<file path="src/rtl/sar8_ctrl_if.sv">
// rtl/sar8_ctrl_if.sv - Tiny Tapeout pin bundle for the SAR controller
interface sar8_ctrl_if;
  logic       ena;
  logic [7:0] ui_in;
  logic [7:0] uo_out;
  logic [7:0] uio_in;
  logic [7:0] uio_out;
  logic [7:0] uio_oe;

  modport master (
    output ena, ui_in, uio_in,
    input  uo_out, uio_out, uio_oe
  );

  modport slave (
    input  ena, ui_in, uio_in,
    output uo_out, uio_out, uio_oe
  );
endinterface

</file>
<file path="src/rtl/sar8_ctrl.sv">
// rtl/sar8_ctrl.sv - 8-bit successive-approximation controller, one decision per enabled clock
// The trial code goes straight from the SAR register to the DAC pins; done latches until reset.
module sar8_ctrl #(
  parameter int WIDTH = 8
) (
  input  logic        clk,
  input  logic        rst,
  sar8_ctrl_if.slave  bus
);

  localparam int PW = $clog2(WIDTH);

  logic [WIDTH-1:0] r_sar;
  logic [PW-1:0]    r_ptr;
  logic             r_done;

  logic [WIDTH-1:0] w_sar_nxt;
  logic [PW-1:0]    w_ptr_nxt;
  logic             w_done_nxt;
  logic             w_cmp;
  logic             w_unused;

  assign w_cmp    = bus.ui_in[0];
  assign w_unused = ^{bus.ui_in[7:1], bus.uio_in};

  always_ff @(posedge clk or posedge rst) begin
    if (rst) begin
      r_sar  <= WIDTH'(1) << (WIDTH - 1);
      r_ptr  <= PW'(WIDTH - 1);
      r_done <= 1'b0;
    end else begin
      r_sar  <= w_sar_nxt;
      r_ptr  <= w_ptr_nxt;
      r_done <= w_done_nxt;
    end
  end

  // Resolve the bit under test and arm the next lower one as the new trial bit.
  always_comb begin
    w_sar_nxt  = r_sar;
    w_ptr_nxt  = r_ptr;
    w_done_nxt = r_done;
    if (bus.ena && !r_done) begin
      w_sar_nxt[r_ptr] = w_cmp;
      if (r_ptr != '0) begin
        w_sar_nxt[r_ptr - 1'b1] = 1'b1;
        w_ptr_nxt               = r_ptr - 1'b1;
      end else begin
        w_done_nxt = 1'b1;
      end
    end
  end

  always_comb begin
    bus.uo_out  = 8'(r_sar);
    bus.uio_out = {6'b0, ~r_done, r_done};
    bus.uio_oe  = 8'b0000_0011;
  end

endmodule

</file>
<file path="src/flat_wrapper.sv">
// flat-port wrapper written by rule: the top's interface ports become plain ports
module sar8_ctrl_flat 
#(
  parameter int WIDTH = 8
)
  (clk, rst, bus_ena, bus_ui_in, bus_uio_in, bus_uo_out, bus_uio_out, bus_uio_oe);
  sar8_ctrl_if bus_i ();
  input  logic clk;
  input  logic rst;
  input wire logic [$bits(bus_i.ena)-1:0] bus_ena;
  input wire logic [$bits(bus_i.ui_in)-1:0] bus_ui_in;
  input wire logic [$bits(bus_i.uio_in)-1:0] bus_uio_in;
  output wire logic [$bits(bus_i.uo_out)-1:0] bus_uo_out;
  output wire logic [$bits(bus_i.uio_out)-1:0] bus_uio_out;
  output wire logic [$bits(bus_i.uio_oe)-1:0] bus_uio_oe;
  assign bus_i.ena = bus_ena;
  assign bus_i.ui_in = bus_ui_in;
  assign bus_i.uio_in = bus_uio_in;
  assign bus_uo_out = bus_i.uo_out;
  assign bus_uio_out = bus_i.uio_out;
  assign bus_uio_oe = bus_i.uio_oe;
  sar8_ctrl #(.WIDTH(WIDTH)) u_core (.clk(clk), .rst(rst), .bus(bus_i));
endmodule
</file>
<file path="config.mk">
export PLATFORM = ihp-sg13g2
export DESIGN_NAME = sar8_ctrl_flat
export DESIGN_NICKNAME = d
export VERILOG_FILES = /design/src/rtl/sar8_ctrl_if.sv /design/src/rtl/sar8_ctrl.sv /design/src/flat_wrapper.sv
export SDC_FILE = /design/constraint.sdc
export NUM_CORES = 1
export LEC_CHECK = 0
export BUFFER_PORTS_ARGS = -buffer_cell sg13g2_buf_4
export CAP_MARGIN = 20
export CORE_AREA = 20 20 83 86
export CTS_CLUSTER_DIAMETER = 100
export CTS_CLUSTER_SIZE = 6
export DETAILED_ROUTE_END_ITERATION = 16
export DIE_AREA = 0 0 103 106
export PLACE_DENSITY = 0.56
export SLEW_MARGIN = 20
export SYNTH_ARGS = -nofsm -noshare
export SYNTH_HDL_FRONTEND = slang
export SYNTH_SLANG_ARGS = --single-unit
</file>
<file path="constraint.sdc">
create_clock -name clk -period 1 [get_ports clk]
set_input_delay 0.2 -clock clk [delete_from_list [all_inputs] [get_ports clk]]
set_output_delay 0.2 -clock clk [all_outputs]
set_load 0.01 [all_outputs]
</file>
<file path="ihp-sg13g2_excerpts/config.mk">
# Some lines of ihp-sg13g2/config.mk
# The design's config.mk overrides what is set with ?=.
export DONT_USE_CELLS += \
sg13g2_lgcp_1 \
sg13g2_sighold \
sg13g2_slgcp_1 \
sg13g2_dfrbp_2
export MIN_ROUTING_LAYER    ?= Metal2
export MAX_ROUTING_LAYER    ?= Metal5
</file>
<file path="ihp-sg13g2_excerpts/tech.lef">
# Some lines of ihp-sg13g2/lef/sg13g2_tech.lef
LAYER Metal2
  TYPE ROUTING ;
  DIRECTION VERTICAL ;
  PITCH 0.48 ;
  WIDTH 0.20 ;
END Metal2
LAYER Metal3
  TYPE ROUTING ;
  DIRECTION HORIZONTAL ;
  PITCH 0.42 ;
  WIDTH 0.20 ;
END Metal3
LAYER Metal4
  TYPE ROUTING ;
  DIRECTION VERTICAL ;
  PITCH 0.48 ;
  WIDTH 0.20 ;
END Metal4
LAYER Metal5
  TYPE ROUTING ;
  DIRECTION HORIZONTAL ;
  PITCH 0.42 ;
  WIDTH 0.20 ;
END Metal5
# Some lines of ihp-sg13g2/lef/sg13g2_stdcell.lef
SITE CoreSite
  CLASS CORE ;
  SIZE 0.48 BY 3.78 ;
END CoreSite
</file>
<file path="ihp-sg13g2_excerpts/setRC.tcl">
# Some lines of ihp-sg13g2/setRC.tcl
# Resistance in kohm and capacitance in pF, per um of wire. Final timing uses extracted values instead.
set_layer_rc -layer Metal2 -resistance 2.53519E-03 -capacitance 1.69121E-04
set_layer_rc -layer Metal3 -resistance 1.54329E-03 -capacitance 1.82832E-04
set_layer_rc -layer Metal4 -resistance 6.31424E-04 -capacitance 1.66454E-04
set_layer_rc -layer Metal5 -resistance 6.84051E-04 -capacitance 8.57431E-05
set_wire_rc -signal -resistance 2.07259E-03 -capacitance 1.73072E-04
set_wire_rc -clock -resistance 2.48603E-03 -capacitance 1.44812E-04
</file>
<file path="ihp-sg13g2_excerpts/cells.lib">
/* An excerpt, not the whole library; the values are those that the flow read. Cells: for some kinds
   of gate, the type with the most total area after synthesis of the first run. It also covers part
   of the worst setup path after layout of the first run. Some of that path's arcs have their delay
   table, with only the index points near the path's slews and loads. The other tables are samples,
   cut to their first index points. Everything else is left out. */
/* ihp-sg13g2/lib/sg13g2_stdcell_typ_1p20V_25C.lib */
library (sg13g2_stdcell_typ_1p20V_25C) {
  delay_model : table_lookup;
  capacitive_load_unit (1,pf);
  leakage_power_unit : "1pW";
  time_unit : "1ns";
  voltage_unit : "1V";
  nom_temperature : 25;
  nom_voltage : 1.2;
  operating_conditions (sg13g2_stdcell_typ_1p20V_25C) {
    process : 1;
    temperature : 25;
    voltage : 1.2;
  }
  power_lut_template (POWER_7x7ds1) {
    variable_1 : input_transition_time;
    variable_2 : total_output_net_capacitance;
  }
  lu_table_template (TIMING_DELAY_7x7ds1) {
    variable_1 : input_net_transition;
    variable_2 : total_output_net_capacitance;
  }
  power_lut_template (passive_POWER_7x1ds1) {
    variable_1 : input_transition_time;
  }
  cell (sg13g2_a21oi_1) {
    area : 9.072;
    cell_leakage_power : 114.477;
    pin (Y) {
      direction : "output";
      function : "!((A1*A2)+B1)";
      max_capacitance : 0.3;
      timing () {
        related_pin : "A1";
        timing_sense : negative_unate;
        timing_type : combinational;
        cell_fall (TIMING_DELAY_7x7ds1) {
          index_1 ("0.0966, 0.174");
          index_2 ("0.001, 0.0234, 0.039");
          values ( \
            "0.0686326, 0.176287, 0.240891", \
            "0.0868663, 0.213236, 0.281434" \
          );
        }
      }
    }
    pin (A1) {
      direction : "input";
      capacitance : 0.00301392;
    }
    pin (A2) {
      direction : "input";
      capacitance : 0.00304949;
    }
    pin (B1) {
      direction : "input";
      capacitance : 0.00287829;
    }
  }
  cell (sg13g2_buf_1) {
    area : 7.2576;
    cell_leakage_power : 110.317;
    pin (X) {
      direction : "output";
      function : "A";
      max_capacitance : 0.3;
      internal_power () {
        related_pin : "A";
        rise_power (POWER_7x7ds1) {
          index_1 ("0.0186, 0.0966, 0.174");
          index_2 ("0.001, 0.0234");
          values ( \
            "0.00571442, 0.00612442", \
            "0.00544305, 0.00577911", \
            "0.00548104, 0.00572757" \
          );
        }
      }
    }
    pin (A) {
      direction : "input";
      capacitance : 0.00226339;
    }
  }
  cell (sg13g2_dfrbpq_1) {
    area : 48.9888;
    cell_leakage_power : 510.516;
    pin (Q) {
      direction : "output";
      function : "IQ";
      max_capacitance : 0.3;
      timing () {
        related_pin : "CLK";
        timing_sense : non_unate;
        timing_type : rising_edge;
        cell_fall (TIMING_DELAY_7x7ds1) {
          index_1 ("0.0186, 0.0966");
          index_2 ("0.001, 0.0234");
          values ( \
            "0.154285, 0.209118", \
            "0.191894, 0.246853" \
          );
        }
      }
    }
    pin (CLK) {
      direction : "input";
      capacitance : 0.00276968;
      internal_power () {
        rise_power (passive_POWER_7x1ds1) {
          index_1 ("0.0186, 0.0966");
          values ( \
            "0.0110468, 0.0106605" \
          );
        }
      }
    }
    pin (D) {
      direction : "input";
      capacitance : 0.00141962;
    }
    pin (RESET_B) {
      direction : "input";
      capacitance : 0.00508666;
    }
    ff (IQ,IQN) {
      clear : "RESET_B'";
      clocked_on : "CLK";
      next_state : "D";
    }
  }
  cell (sg13g2_inv_1) {
    area : 5.4432;
    cell_leakage_power : 63.0032;
    pin (Y) {
      direction : "output";
      function : "!(A)";
      max_capacitance : 0.3;
    }
    pin (A) {
      direction : "input";
      capacitance : 0.00286745;
    }
  }
  cell (sg13g2_mux2_1) {
    area : 18.144;
    cell_leakage_power : 246.339;
    pin (X) {
      direction : "output";
      function : "(!S*A0)+(S*A1)";
      max_capacitance : 0.3;
    }
    pin (A0) {
      direction : "input";
      capacitance : 0.00278055;
    }
    pin (A1) {
      direction : "input";
      capacitance : 0.00288461;
    }
    pin (S) {
      direction : "input";
      capacitance : 0.00505031;
    }
  }
  cell (sg13g2_nand2b_2) {
    area : 14.5152;
    pin (Y) {
      direction : "output";
      function : "!(!A_N*B)";
      max_capacitance : 0.6;
      timing () {
        related_pin : "A_N";
        timing_sense : positive_unate;
        timing_type : combinational;
        cell_fall (TIMING_DELAY_7x7ds1) {
          index_1 ("0.0186, 0.0966");
          index_2 ("0.001, 0.0468, 0.078");
          values ( \
            "0.0842136, 0.188233, 0.254974", \
            "0.122387, 0.226631, 0.293458" \
          );
        }
      }
    }
    pin (A_N) {
      direction : "input";
      capacitance : 0.00219968;
    }
    pin (B) {
      direction : "input";
      capacitance : 0.00561566;
    }
  }
  cell (sg13g2_nor2_2) {
    area : 10.8864;
    pin (Y) {
      direction : "output";
      function : "!(A+B)";
      max_capacitance : 0.3;
      timing () {
        related_pin : "B";
        timing_sense : negative_unate;
        timing_type : combinational;
        cell_rise (TIMING_DELAY_7x7ds1) {
          index_1 ("0.0186, 0.0966, 0.174");
          index_2 ("0.001, 0.0234");
          values ( \
            "0.0310609, 0.0993172", \
            "0.0515849, 0.133242", \
            "0.062146, 0.161613" \
          );
        }
      }
    }
    pin (A) {
      direction : "input";
      capacitance : 0.00580332;
    }
    pin (B) {
      direction : "input";
      capacitance : 0.00560432;
    }
  }
}
</file>
**Word-level counts from Yosys, hierarchy flattened**

Cells that the tools add are included.
Widths: inputs -> output; s select.

- Bitwise logic cells: 3
- Multiplexer cells: 6
- Add/sub/neg operators: 1
- Magnitude comparators: 4
- Reductions and logical operators: 7

Operator list:

| kind | count |
|---|---|
| $bwmux 8 | 1 |
| $lt 3x4->1 const B | 2 |
| $mux 8 | 1 |
| $or 8x8->8 | 1 |
| $demux 1 s3 | 2 |
| $ge 3x1->1 const B | 2 |
| $reduce_and 2->1 | 2 |
| $logic_and 1x1->1 | 3 |
| $reduce_bool 3->1 | 1 |
| $sub 3x1->3 const B | 1 |
| $mux 1 | 2 |
| $not 1->1 | 2 |
| $logic_not 1->1 | 1 |

- Input bits: 19
- Register bits: 12

**Longest topological paths before layout**

Gate-level depths: netlist of the first run.

- Word-level depth: 7
- Gate-level depth with buffers: 5

**Worst setup path after synthesis of the first run**

Ideal clock, no wire load.

- Path type: input to register
- Start point: in bus_ena
- End point: reg u_core.r_sar[2] (netlist: u_core.bus.uo_out[2])
- Stages: 4
- Arrival time: 0.643 ns
- Path buffers: 0
- Setup slack: 0.235 ns
- Path through: nor2b_1 -> nand2_2 -> nor2_1 -> mux2_1

- Longest elaborated chain between the ends: 1

RTL lines:

| what | line | RTL |
|---|---|---|
| start: declaration | flat_wrapper.sv:10 | `input wire logic [$bits(bus_i.ena)-1:0] bus_ena;` |
| $logic_and 1x1->1 | sar8_ctrl.sv:43 | `if (bus.ena && !r_done) begin` |
| end signal: assignment | sar8_ctrl.sv:28 | `r_sar <= WIDTH'(1) << (WIDTH - 1);` |
| end signal: assignment | sar8_ctrl.sv:32 | `r_sar <= w_sar_nxt;` |
| end: declaration | sar8_ctrl.sv:13 | `logic [WIDTH-1:0] r_sar;` |

Every way passes these cells.
A chain may end at the register's enable or synchronous reset.

**Worst setup path after layout of the first run**

- Start point: reg u_core.r_done
- End point: reg u_core.r_sar[1] (netlist: u_core.bus.uo_out[1])

- Longest elaborated chain between the ends: 2

RTL lines:

| what | line | RTL |
|---|---|---|
| start: declaration | sar8_ctrl.sv:15 | `logic r_done;` |
| start signal: assignment | sar8_ctrl.sv:34 | `r_done <= w_done_nxt;` |
| $logic_not 1->1 | sar8_ctrl.sv:43 |  |
| $logic_and 1x1->1 | sar8_ctrl.sv:43 |  |

Every way passes these cells.

**Use of the excerpt's cells after synthesis of the first run**

Instances and area:

| cell | count | area of all instances (µm²) |
|---|---|---|
| dfrbpq_1 | 12 | 587.9 |
| buf_1 | 15 | 108.9 |
| mux2_1 | 5 | 90.7 |
| a21oi_1 | 5 | 45.4 |
| inv_1 | 8 | 43.5 |
| nor2_2 | 2 | 21.8 |
| nand2b_2 | 1 | 14.5 |
| other types (12) | 26 | 235.9 |
| total | 74 | 1148.5 |

**Slew, load and delay along the final worst setup path of the first run**

Loads are pin plus wire capacitance. Wire resistance can move a delay away from a plain table lookup.

- Path type: register to register
- Launch clock arrival: 0.1641 ns

Arc by arc:

| cell | timing arc | transitions | wire delay to the input (ns) | input transition (ns) | output load (pF) | arc delay (ns) |
|---|---|---|---|---|---|---|
| dfrbpq_1 | CLK->Q | rise->fall | 0.0000 | 0.0658 | 0.0170 | 0.2162 |
| nand2b_2 | A_N->Y | fall->fall | 0.0001 | 0.0601 | 0.0302 | 0.1707 |
| nor2_2 | B->Y | fall->rise | 0.0006 | 0.1010 | 0.0193 | 0.1196 |
| a21oi_1 | A1->Y | rise->fall | 0.0001 | 0.1049 | 0.0040 | 0.0854 |
| a221oi_1 | C1->Y | fall->rise | 0.0000 | 0.0573 | 0.0037 | 0.0952 |

- Arrival time: 0.8521 ns
- Required time: 1.0244 ns
- Setup slack: 0.1722 ns

==> results of run 1 <==
==> worst min-delay path by stage <==
| stage | start | endpoint | slack (ns) | depth (start not counted) |
|---|---|---|---|---|
| final | bus_ui_in[0] | u_core.bus.uo_out[3] | 0.23 | 3 |
| after global routing | bus_ui_in[0] | u_core.bus.uo_out[3] | 0.22 | 3 |
| after CTS | bus_ui_in[0] | u_core.bus.uo_out[3] | 0.23 | 3 |
| after detailed placement | u_core.bus.uo_out[5] | u_core.bus.uo_out[5] | 0.30 | 2 |
| after global placement | u_core.bus.uo_out[1] | u_core.bus.uo_out[1] | 0.30 | 2 |
| after floorplan | u_core.bus.uo_out[7] | u_core.bus.uo_out[7] | 0.30 | 1 |
==> registers in the layout (all words and copies together) (netlist names) <==
signal,count
u_core.bus.uo_out,8
u_core.r_done,1
u_core.r_ptr,3
==> cells in the mapped netlist, drive strengths merged <==
cell,n
buf,16
dfrbpq,12
inv,8
nor2,7
nand2,6
a21oi,5
mux2,5
o21ai,4
a221oi,2
nand2b,2
nand3,2
nor3,2
nor2b,1
tiehi,1
tielo,1
==> through the flow <==
stage	utilization, %	std cells
after floorplan	-	86
after global placement	34.9	85
after detailed placement	34.9	85
after CTS	35.6	88
after global routing	35.6	88
final	35.6	88
==> cells by family after synthesis <==
kind of cell | Yosys count | synth area share, %
multiplexers | 5 | 7.90
flip-flops | 12 | 51.2
other | 2 | 1.26
buffers and inverters | 24 | 14.5
AO/OA/AOI/OAI | 11 | 9.64
AND/OR/NAND/NOR | 20 | 15.5
==> power by group <==
part           switching [mW]  internal, mW  total, mW
Sequential            0.00372         0.628      0.631
Clock                  0.0919        0.0600      0.152
Combinational          0.0272        0.0143     0.0416
==> routing by layer <==
layer | wire length (um) | share of wire, % | vias up
Metal5 | 0 | 0 | -
Metal4 | 30 | 1.5 | 0
Metal3 | 1080 | 55 | 6
Metal2 | 867 | 44 | 189
Metal1 | - | - | 247
==> critical path: stages, from the launching register on <==
cell and delay [ns]:
dfrbpq_1 0.22, nand2b_2 0.17, nor2_2 0.12, a21oi_1 0.09, a221oi_1 0.10
==> area by class of cell <==
| cell class | instances | area share [%] |
|---|---|---|
| clock buffers | 3 | 2.02 |
| tie cells | 14 | 7.56 |
| multi-input cells | 36 | 28.2 |
| flip-flops and latches | 12 | 43.7 |
| inverters | 8 | 3.24 |
| repair buffers | 15 | 15.2 |
==> cells in the final DEF, fill, tap and decap left out, drive strengths merged <==
master / count
a21oi: 5
a221oi: 2
buf: 18
dfrbpq: 12
inv: 8
mux2: 5
nand2: 6
nand2b: 2
nand3: 2
nor2: 7
nor2b: 1
nor3: 2
o21ai: 4
tiehi: 2
tielo: 12
==> impl_metrics.py, run 1 <==
metrics = {
    "job": {
        "maxCapViolations": 0,
    },
    "critical_path": {
        "critPathKind": "flip-flop to flip-flop",
        "cp-endpoint": "u_core.bus.uo_out[1]",
        "path_max_fanout": 6,
        "timing.critical_path.required_ns": 1.02,
        "r2r-start": "u_core.r_done",
        "startpoint_type": "flip-flop",
        "endpoint_kind": "flip-flop",
        "reg2reg_to": "u_core.bus.uo_out[1]",
        "startpoint": "u_core.r_done",
        "ff2ff_setup_slack_ns": 0.17,
        "worst_r2r_path_depth": 4,
        "arrival_ns": 0.85,
    },
    "detailed_routing": {
        "antenna_left": 0,
        "via_count": 442,
        "remaining_drc_errors": 0,
        "wl_per_cell_um": 22.5,
        "first_pass_iters": 4,
        "routed_via_density": 5.02,
        "drt_wl_total_mm": 1.98,
        "drt_iter0_markers": 11,
    },
    "cts": {
        "cts_hold_buffers": 0,
        "clock-sinks": 12,
        "h-tree-depth": 1,
        "cts_tree": "built",
        "cts_buffers": 3,
        "path_clk_slew_ns": 0.07,
        "cts.path.max_buffers": 2,
        "cts_root_buf": "buf_2",
        "insertion_delay_ns": 0.16,
        "postCtsSetupRepairBufs": 0,
        "cts.repair.resized": 0,
    },
    "timing": {
        "drv_slew": 0,
        "worst_pin_slew_ns": 0.153,
        "worst_slack_ns": 0.172,
        "hold_violations": 0,
        "post-route-period-util_pct": 82.8,
        "hold_ws_ns": 0.230,
        "finalSetupTns_ns": 0,
        "rsz0062_at_grt": "no",
        "min_period_ns": 0.828,
        "max-slew-margin-rel_pct": 93.9,
        "fin_worst_skew_ns": 0.00259,
        "final-setup-viol-count": 0,
        "drv_fanout": 0,
        "clock.fmax_ghz": 1.21,
    },
    "layout": {
        "layout.nets": 109,
        "nFillCells": 248,
        "regArea_sq_um": 588,
        "syn_to_final_growth_pct": 17.1,
        "multi_input_area_sq_um": 379,
        "drive_gt1_share_pct": 25.0,
        "n_antenna_cell": 0,
        "stdcell_area_sq_um": 1340,
    },
    "global_route": {
        "grt_util_metal4_pct": 0,
        "grtUsagemetal3_pct": 4.87,
        "grt-ovfl-total": 0,
        "grt_busiest_layer": "Metal2",
        "grt_max_degree": 9,
        "grt_pass1_vias": 508,
        "grt_use_total_pct": 2.76,
        "grt_first_pass_wirelength_mm": 3.17,
        "grt_use_metal2_pct": 6.34,
        "antenna_found_initial": 0,
    },
    "yosys": {
        "ys_ff_latch": 12,
        "yosysSeqAreaShare_pct": 51.2,
        "avgSynthCellArea_sq_um": 15.5,
        "synth_area_leaders": "dfrbpq_1 51%, buf_1 9.5%, mux2_1 7.9%",
        "netlist.area_leader.share_pct": 51.2,
        "postSynthCellCount": 74,
        "synth.distinct_cells": 19,
        "synth_area_leader_cell": "dfrbpq_1",
        "synth_area_sq_um": 1150,
        "synth_warnings": 1,
    },
    "power": {
        "ir_drop_v": 0.00197,
        "p_per_area_nw_per_um2": 614,
        "leakage_nw": 156,
        "power.total_uw": 825,
    },
    "floorplanning": {
        "initial_core_util_pct": 30.4,
        "tap-cell-count": 0,
        "core_area_sq_um": 3770,
        "die-height_um": 106,
        "io_pins": 43,
        "std_cell_rows": 16,
        "dieArea_sq_um": 10900,
        "die_w_um": 103,
    },
    "placed_design": {
        "gp_congestion": 0.523,
        "io_buffers": 13,
        "dp_hpwl_mm": 1.69,
        "dpl-instance-area_sq_um": 1320,
        "dpl_worst_slack_ns": 0.108,
    },
    "worst_hold_path": {
        "min_path_type": "input pin to flip-flop",
    },
    "status": {
        "status": "finished clean",
    },
}
No activity file was read; power rests on OpenSTA's default activity.
==> run 2: changes to the inputs <==
clock period = 0.8 ns   (was 1 ns; I/O delays follow)
==> run 2 against run 1 <==
Critical endpoint unchanged. Critical path depth unchanged. Die area is the same. Non-clock buffer count rose by 6. Largest cell class unchanged. Clock-buffer cell count stayed put. Clock skew increased by 0.00050 ns. Sequential share of layout area decreased by 2.2 points. Cell count grew 6.8%. Combinational power increased by 37%. First-iteration DRC count rose to 3.8 times the previous value. Utilization up 2.0 points.
==> impl_metrics.py, run 2 (synthesis results as in run 1) <==
metrics = {
    "cts": {
        "path_clk_slew_ns": 0.06,
        "h-tree-depth": 1,
        "cts_tree": "built",
        "cts.path.max_buffers": 2,
        "clock-sinks": 12,
        "cts_root_buf": "buf_2",
        "cts_buffers": 3,
        "insertion_delay_ns": 0.16,
    },
    "critical_path": {
        "crit_chain": "nand2b_2, nor2_2, a21oi_2, a221oi_1",
        "crit_family": "simple AND/OR/NAND/NOR gates",
        "arrival_ns": 0.81,
        "path_max_fanout": 6,
        "endpoint_kind": "flip-flop",
        "critPathKind": "flip-flop to flip-flop",
        "timing.critical_path.required_ns": 0.82,
        "worst_path_max_delay_cell": "dfrbpq_2",
        "startpoint_type": "flip-flop",
        "path_buf_inv": 0,
        "cpPeakStageDelay_ns": 0.20,
    },
    "timing": {
        "clock.fmax_ghz": 1.27,
        "hold_ws_ns": 0.197,
        "post-route-period-util_pct": 98.3,
        "final-setup-viol-count": 0,
        "worst_pin_slew_ns": 0.177,
        "worst_slack_ns": 0.0133,
        "hold_violations": 0,
        "rsz0062_at_grt": "yes",
        "min_period_ns": 0.787,
        "fin_worst_skew_ns": 0.00309,
        "max-slew-margin-rel_pct": 93.0,
        "drv_fanout": 0,
        "drv_slew": 0,
    },
    "detailed_routing": {
        "wl_per_cell_um": 21.2,
        "remaining_drc_errors": 0,
        "dr_wl_metal4_um": 3,
        "routed-wl-metal3_mm": 1.09,
        "wl_metal2_um": 904,
        "routed_via_density": 4.85,
        "first_pass_iters": 3,
        "drt_wl_total_mm": 2.00,
        "drt_iter0_markers": 42,
        "antenna_left": 0,
        "via_count": 456,
    },
    "status": {
        "status": "finished clean",
    },
    "floorplanning": {
        "initial_core_util_pct": 30.4,
        "core_area_sq_um": 3770,
        "io_pins": 43,
        "dieArea_sq_um": 10900,
        "die_w_um": 103,
        "die-height_um": 106,
        "tap-cell-count": 0,
        "std_cell_rows": 16,
    },
    "power": {
        "power_frac_clock_pct": 17.8,
        "swShare_pct": 14.3,
        "power_frac_comb_pct": 5.5,
        "p_seq_share_pct": 76.7,
        "p_int_uw": 883,
        "leakage_nw": 153,
        "p_switching_uw": 148,
        "ir_drop_v": 0.00623,
        "p_per_area_nw_per_um2": 726,
    },
    "layout": {
        "final_cell_mix": "13 x buf_4, 12 x tielo, 11 x dfrbpq_1, 8 x inv_1, 6 x buf_1",
        "nFillCells": 248,
        "drive_gt1_share_pct": 28.7,
        "final_common_cell": "buf_4",
        "largest_register_ffs": 8,
        "syn_to_final_growth_pct": 23.5,
        "fin_cells": 94,
        "n_antenna_cell": 0,
        "stdcell_area_sq_um": 1420,
        "final_util_pct": 37.6,
        "layout.nets": 115,
    },
    "global_route": {
        "grt_use_total_pct": 2.81,
        "grt_pass1_vias": 501,
        "grt_max_degree": 9,
        "antenna_found_initial": 0,
        "grt-ovfl-total": 0,
        "grt_first_pass_wirelength_mm": 3.15,
    },
    "placed_design": {
        "dp_hpwl_mm": 1.70,
        "io_buffers": 13,
        "dp_cells": 88,
        "dpl_worst_slack_ns": -0.000488,
        "dpl-instance-area_sq_um": 1360,
        "gp_congestion": 0.524,
    },
    "worst_hold_path": {
        "min_path_type": "input pin to flip-flop",
    },
    "job": {
        "maxCapViolations": 0,
    },
}
-- run 2: metal layers --
layer | track usage (%) | vias up | part of all wire [%]
Metal5 | 0 | - | 0
Metal4 | 0 | 0 | 0.15
Metal3 | 5.33 | 2 | 54
Metal2 | 5.98 | 194 | 45
Metal1 | - | 260 | -
-- run 2: worst reg2reg max path: cells and delay by family (launching register included) --
| family | cells | stage delay (ns) |
|---|---|---|
| and+or+nand+nor | 2 | 0.28 |
| AOI/OAI and AO/OA | 2 | 0.17 |
| DFF | 1 | 0.20 |
-- run 2: timing repair --
item	in CTS	in global routing
resized for setup	0	4
hold buffers	0	0
pin swaps	1	2
setup buffers	3	0
setup endpoints to repair	2	10
-- run 2: path summary, 6_finish.rpt --
check / from / endpoint / slack [ns] / cells after the start
worst min-delay path: bus_ui_in[0] / u_core.bus.uo_out[3] / 0.20 / 3
worst max register to register: u_core.r_done / u_core.bus.uo_out[1] / 0.01 / 4
min in group asynchronous: rst / u_core.r_done / 0.30 / 2
worst max-delay path: u_core.r_done / u_core.bus.uo_out[1] / 0.01 / 4
worst min register to register: u_core.bus.uo_out[1] / u_core.bus.uo_out[1] / 0.32 / 2
max in group asynchronous: rst / u_core.bus.uo_out[7] / 0.37 / 3
-- run 2: stage by stage --
stage	total power [mW]	setup TNS, ns
after detailed placement	0.857	-0.000488
after global placement	0.857	0
after global routing	1.07	-0.119
after floorplan	0.844	0
final	1.03	0
after CTS	1.03	-0.000179
-- run 2: cell type report --
class	count	area, sq um	area share, %
tie cells	14	102	7.16
repair buffers	21	265	18.7
clock buffers	3	27.2	1.92
flip-flops and latches	12	590	41.6
multi-input cells	36	392	27.6
inverters	8	43.5	3.07
-- run 2: power groups by stage --
stage / combinational, mW / clock, mW / sequential [mW]
CTS: 0.0537 / 0.188 / 0.790
finish: 0.0569 / 0.183 / 0.791
detailed placement: 0.0533 / 0 / 0.804
global route: 0.0657 / 0.212 / 0.789
global placement: 0.0533 / 0 / 0.803
floorplan: 0.0406 / 0 / 0.803
==> run 3: changes to the inputs <==
CTS_BUF_LIST = sg13g2_buf_8   (was not set)
==> run 3 against run 2 <==
Flip-flop and latch count unchanged. Cell area up 2.3%. Clock-buffer cell count unchanged. Non-clock buffer count down 1. Power up 22%. Utilization up 0.87 points. Critical endpoint unchanged. Via count up 3.1%.
==> impl_metrics.py, run 3 (synthesis results as in run 1) <==
metrics = {
    "floorplanning": {
        "dieArea_sq_um": 10900,
        "std_cell_rows": 16,
        "initial_core_util_pct": 30.4,
        "die_w_um": 103,
        "io_pins": 43,
        "die-height_um": 106,
        "tap-cell-count": 0,
        "core_area_sq_um": 3770,
    },
    "global_route": {
        "grt_use_total_pct": 2.81,
        "grt-ovfl-total": 0,
        "antenna_found_initial": 0,
        "grt_pass1_vias": 499,
        "grt_max_degree": 9,
        "grt_first_pass_wirelength_mm": 3.12,
    },
    "detailed_routing": {
        "wl_metal2_um": 895,
        "remaining_drc_errors": 0,
        "routed_via_density": 5.05,
        "antenna_left": 0,
        "wl_per_cell_um": 21.7,
        "drt_wl_total_mm": 2.01,
        "dr_wl_metal4_um": 10,
        "via_count": 470,
        "first_pass_iters": 4,
        "routed-wl-metal3_mm": 1.11,
        "drt_iter0_markers": 43,
    },
    "cts": {
        "cts_buffers": 3,
        "h-tree-depth": 1,
        "clock-sinks": 12,
        "insertion_delay_ns": 0.12,
        "cts.path.max_buffers": 2,
        "cts_hold_buffers": 0,
        "cts_root_buf": "buf_8",
        "path_clk_slew_ns": 0.03,
        "cts_tree": "built",
    },
    "critical_path": {
        "critPathKind": "flip-flop to flip-flop",
        "timing.critical_path.required_ns": 0.78,
        "endpoint_kind": "flip-flop",
        "arrival_ns": 0.77,
        "startpoint_type": "flip-flop",
        "path_max_fanout": 6,
    },
    "status": {
        "status": "finished clean",
    },
    "placed_design": {
        "dpl-instance-area_sq_um": 1360,
        "dp_hpwl_mm": 1.70,
        "io_buffers": 13,
        "gp_congestion": 0.524,
    },
    "job": {
        "maxCapViolations": 0,
    },
    "timing": {
        "fin_worst_skew_ns": 0.000918,
        "worst_pin_slew_ns": 0.177,
        "post-route-period-util_pct": 99.0,
        "max-slew-margin-rel_pct": 92.9,
        "final-setup-viol-count": 0,
        "rsz0062_at_grt": "yes",
        "hold_ws_ns": 0.239,
        "clock.fmax_ghz": 1.26,
        "hold_violations": 0,
        "drv_slew": 0,
        "min_period_ns": 0.792,
        "drv_fanout": 0,
    },
    "power": {
        "p_seq_share_pct": 63.4,
        "p_int_mw": 1.09,
        "p_switching_uw": 168,
        "swShare_pct": 13.3,
        "power_frac_clock_pct": 32.1,
        "leakage_nw": 153,
        "p_per_area_nw_per_um2": 867,
        "power_frac_comb_pct": 4.5,
        "ir_drop_v": 0.00860,
    },
    "layout": {
        "n_antenna_cell": 0,
        "drive_gt1_share_pct": 28.0,
        "nFillCells": 247,
        "final_cell_mix": "13 x buf_4, 12 x tielo, 11 x dfrbpq_1, 8 x inv_1",
        "stdcell_area_sq_um": 1450,
        "final_common_cell": "buf_4",
        "final_util_pct": 38.5,
        "syn_to_final_growth_pct": 26.4,
        "largest_register_ffs": 8,
        "layout.nets": 114,
    },
    "worst_hold_path": {
        "min_path_type": "input pin to flip-flop",
    },
}
==> run 3: repair_timing <==
action | CTS | global route
setup endpoints to repair | 0 | 5
setup buffers | 0 | 2
gates resized for setup | 0 | 3
==> run 3: path summary, 6_finish.rpt <==
kind	start	endpoint	slack, ns	cells past startpoint
setup / recovery	u_core.r_done	u_core.bus.uo_out[1]	0.008	4
hold / removal	bus_ui_in[0]	u_core.bus.uo_out[3]	0.24	3
setup reg to reg	u_core.r_done	u_core.bus.uo_out[1]	0.008	4
hold reg to reg	u_core.bus.uo_out[5]	u_core.bus.uo_out[5]	0.31	2
max in group asynchronous	rst	u_core.bus.uo_out[7]	0.33	3
min in group asynchronous	rst	u_core.r_done	0.34	2
==> run 3: cell type report <==
type                       count  area, sq um  area share, %
sequential                    12          590           40.6
multi-input combinational     36          388           26.7
timing repair buffer          20          258           17.8
tie                           14          102           7.00
clock buffer                   3         70.8           4.88
inverter                       8         43.5           3.00
==> run 3: power by group through the flow <==
stage                     clock [mW]  sequential, mW  combinational (mW)
after floorplan                    0           0.803              0.0406
after CTS                      0.412           0.797              0.0538
after global routing           0.438           0.798              0.0651
final                          0.404           0.798              0.0563
after global placement             0           0.803              0.0533
after detailed placement           0           0.804              0.0533
==> run 3: metal layers <==
metal   vias up  GRT usage, %  share of wire (%)
Metal1      256             -                  -
Metal2      210          5.79                 44
Metal3        4          5.46                 55
Metal4        0             0               0.50
Metal5        -             0                  0
==> run 3: critical path, cell delays in order, from the launching register on <==
cell,delay (ns)
dfrbpq_2,0.18
nand2b_2,0.16
nor2_2,0.14
a21oi_2,0.08
a221oi_1,0.09
==> run 3: metrics by stage <==
step                 TNS (ns)  cells  power [mW]  worst slack [ns]
floorplan                   0     86       0.844            0.0752
global placement            0     88       0.857           0.00339
detailed placement  -0.000488     88       0.857         -0.000488
CTS                         0     91        1.26           0.00139
global route          -0.0892     93        1.30           -0.0377
finish                      0     93        1.26           0.00781
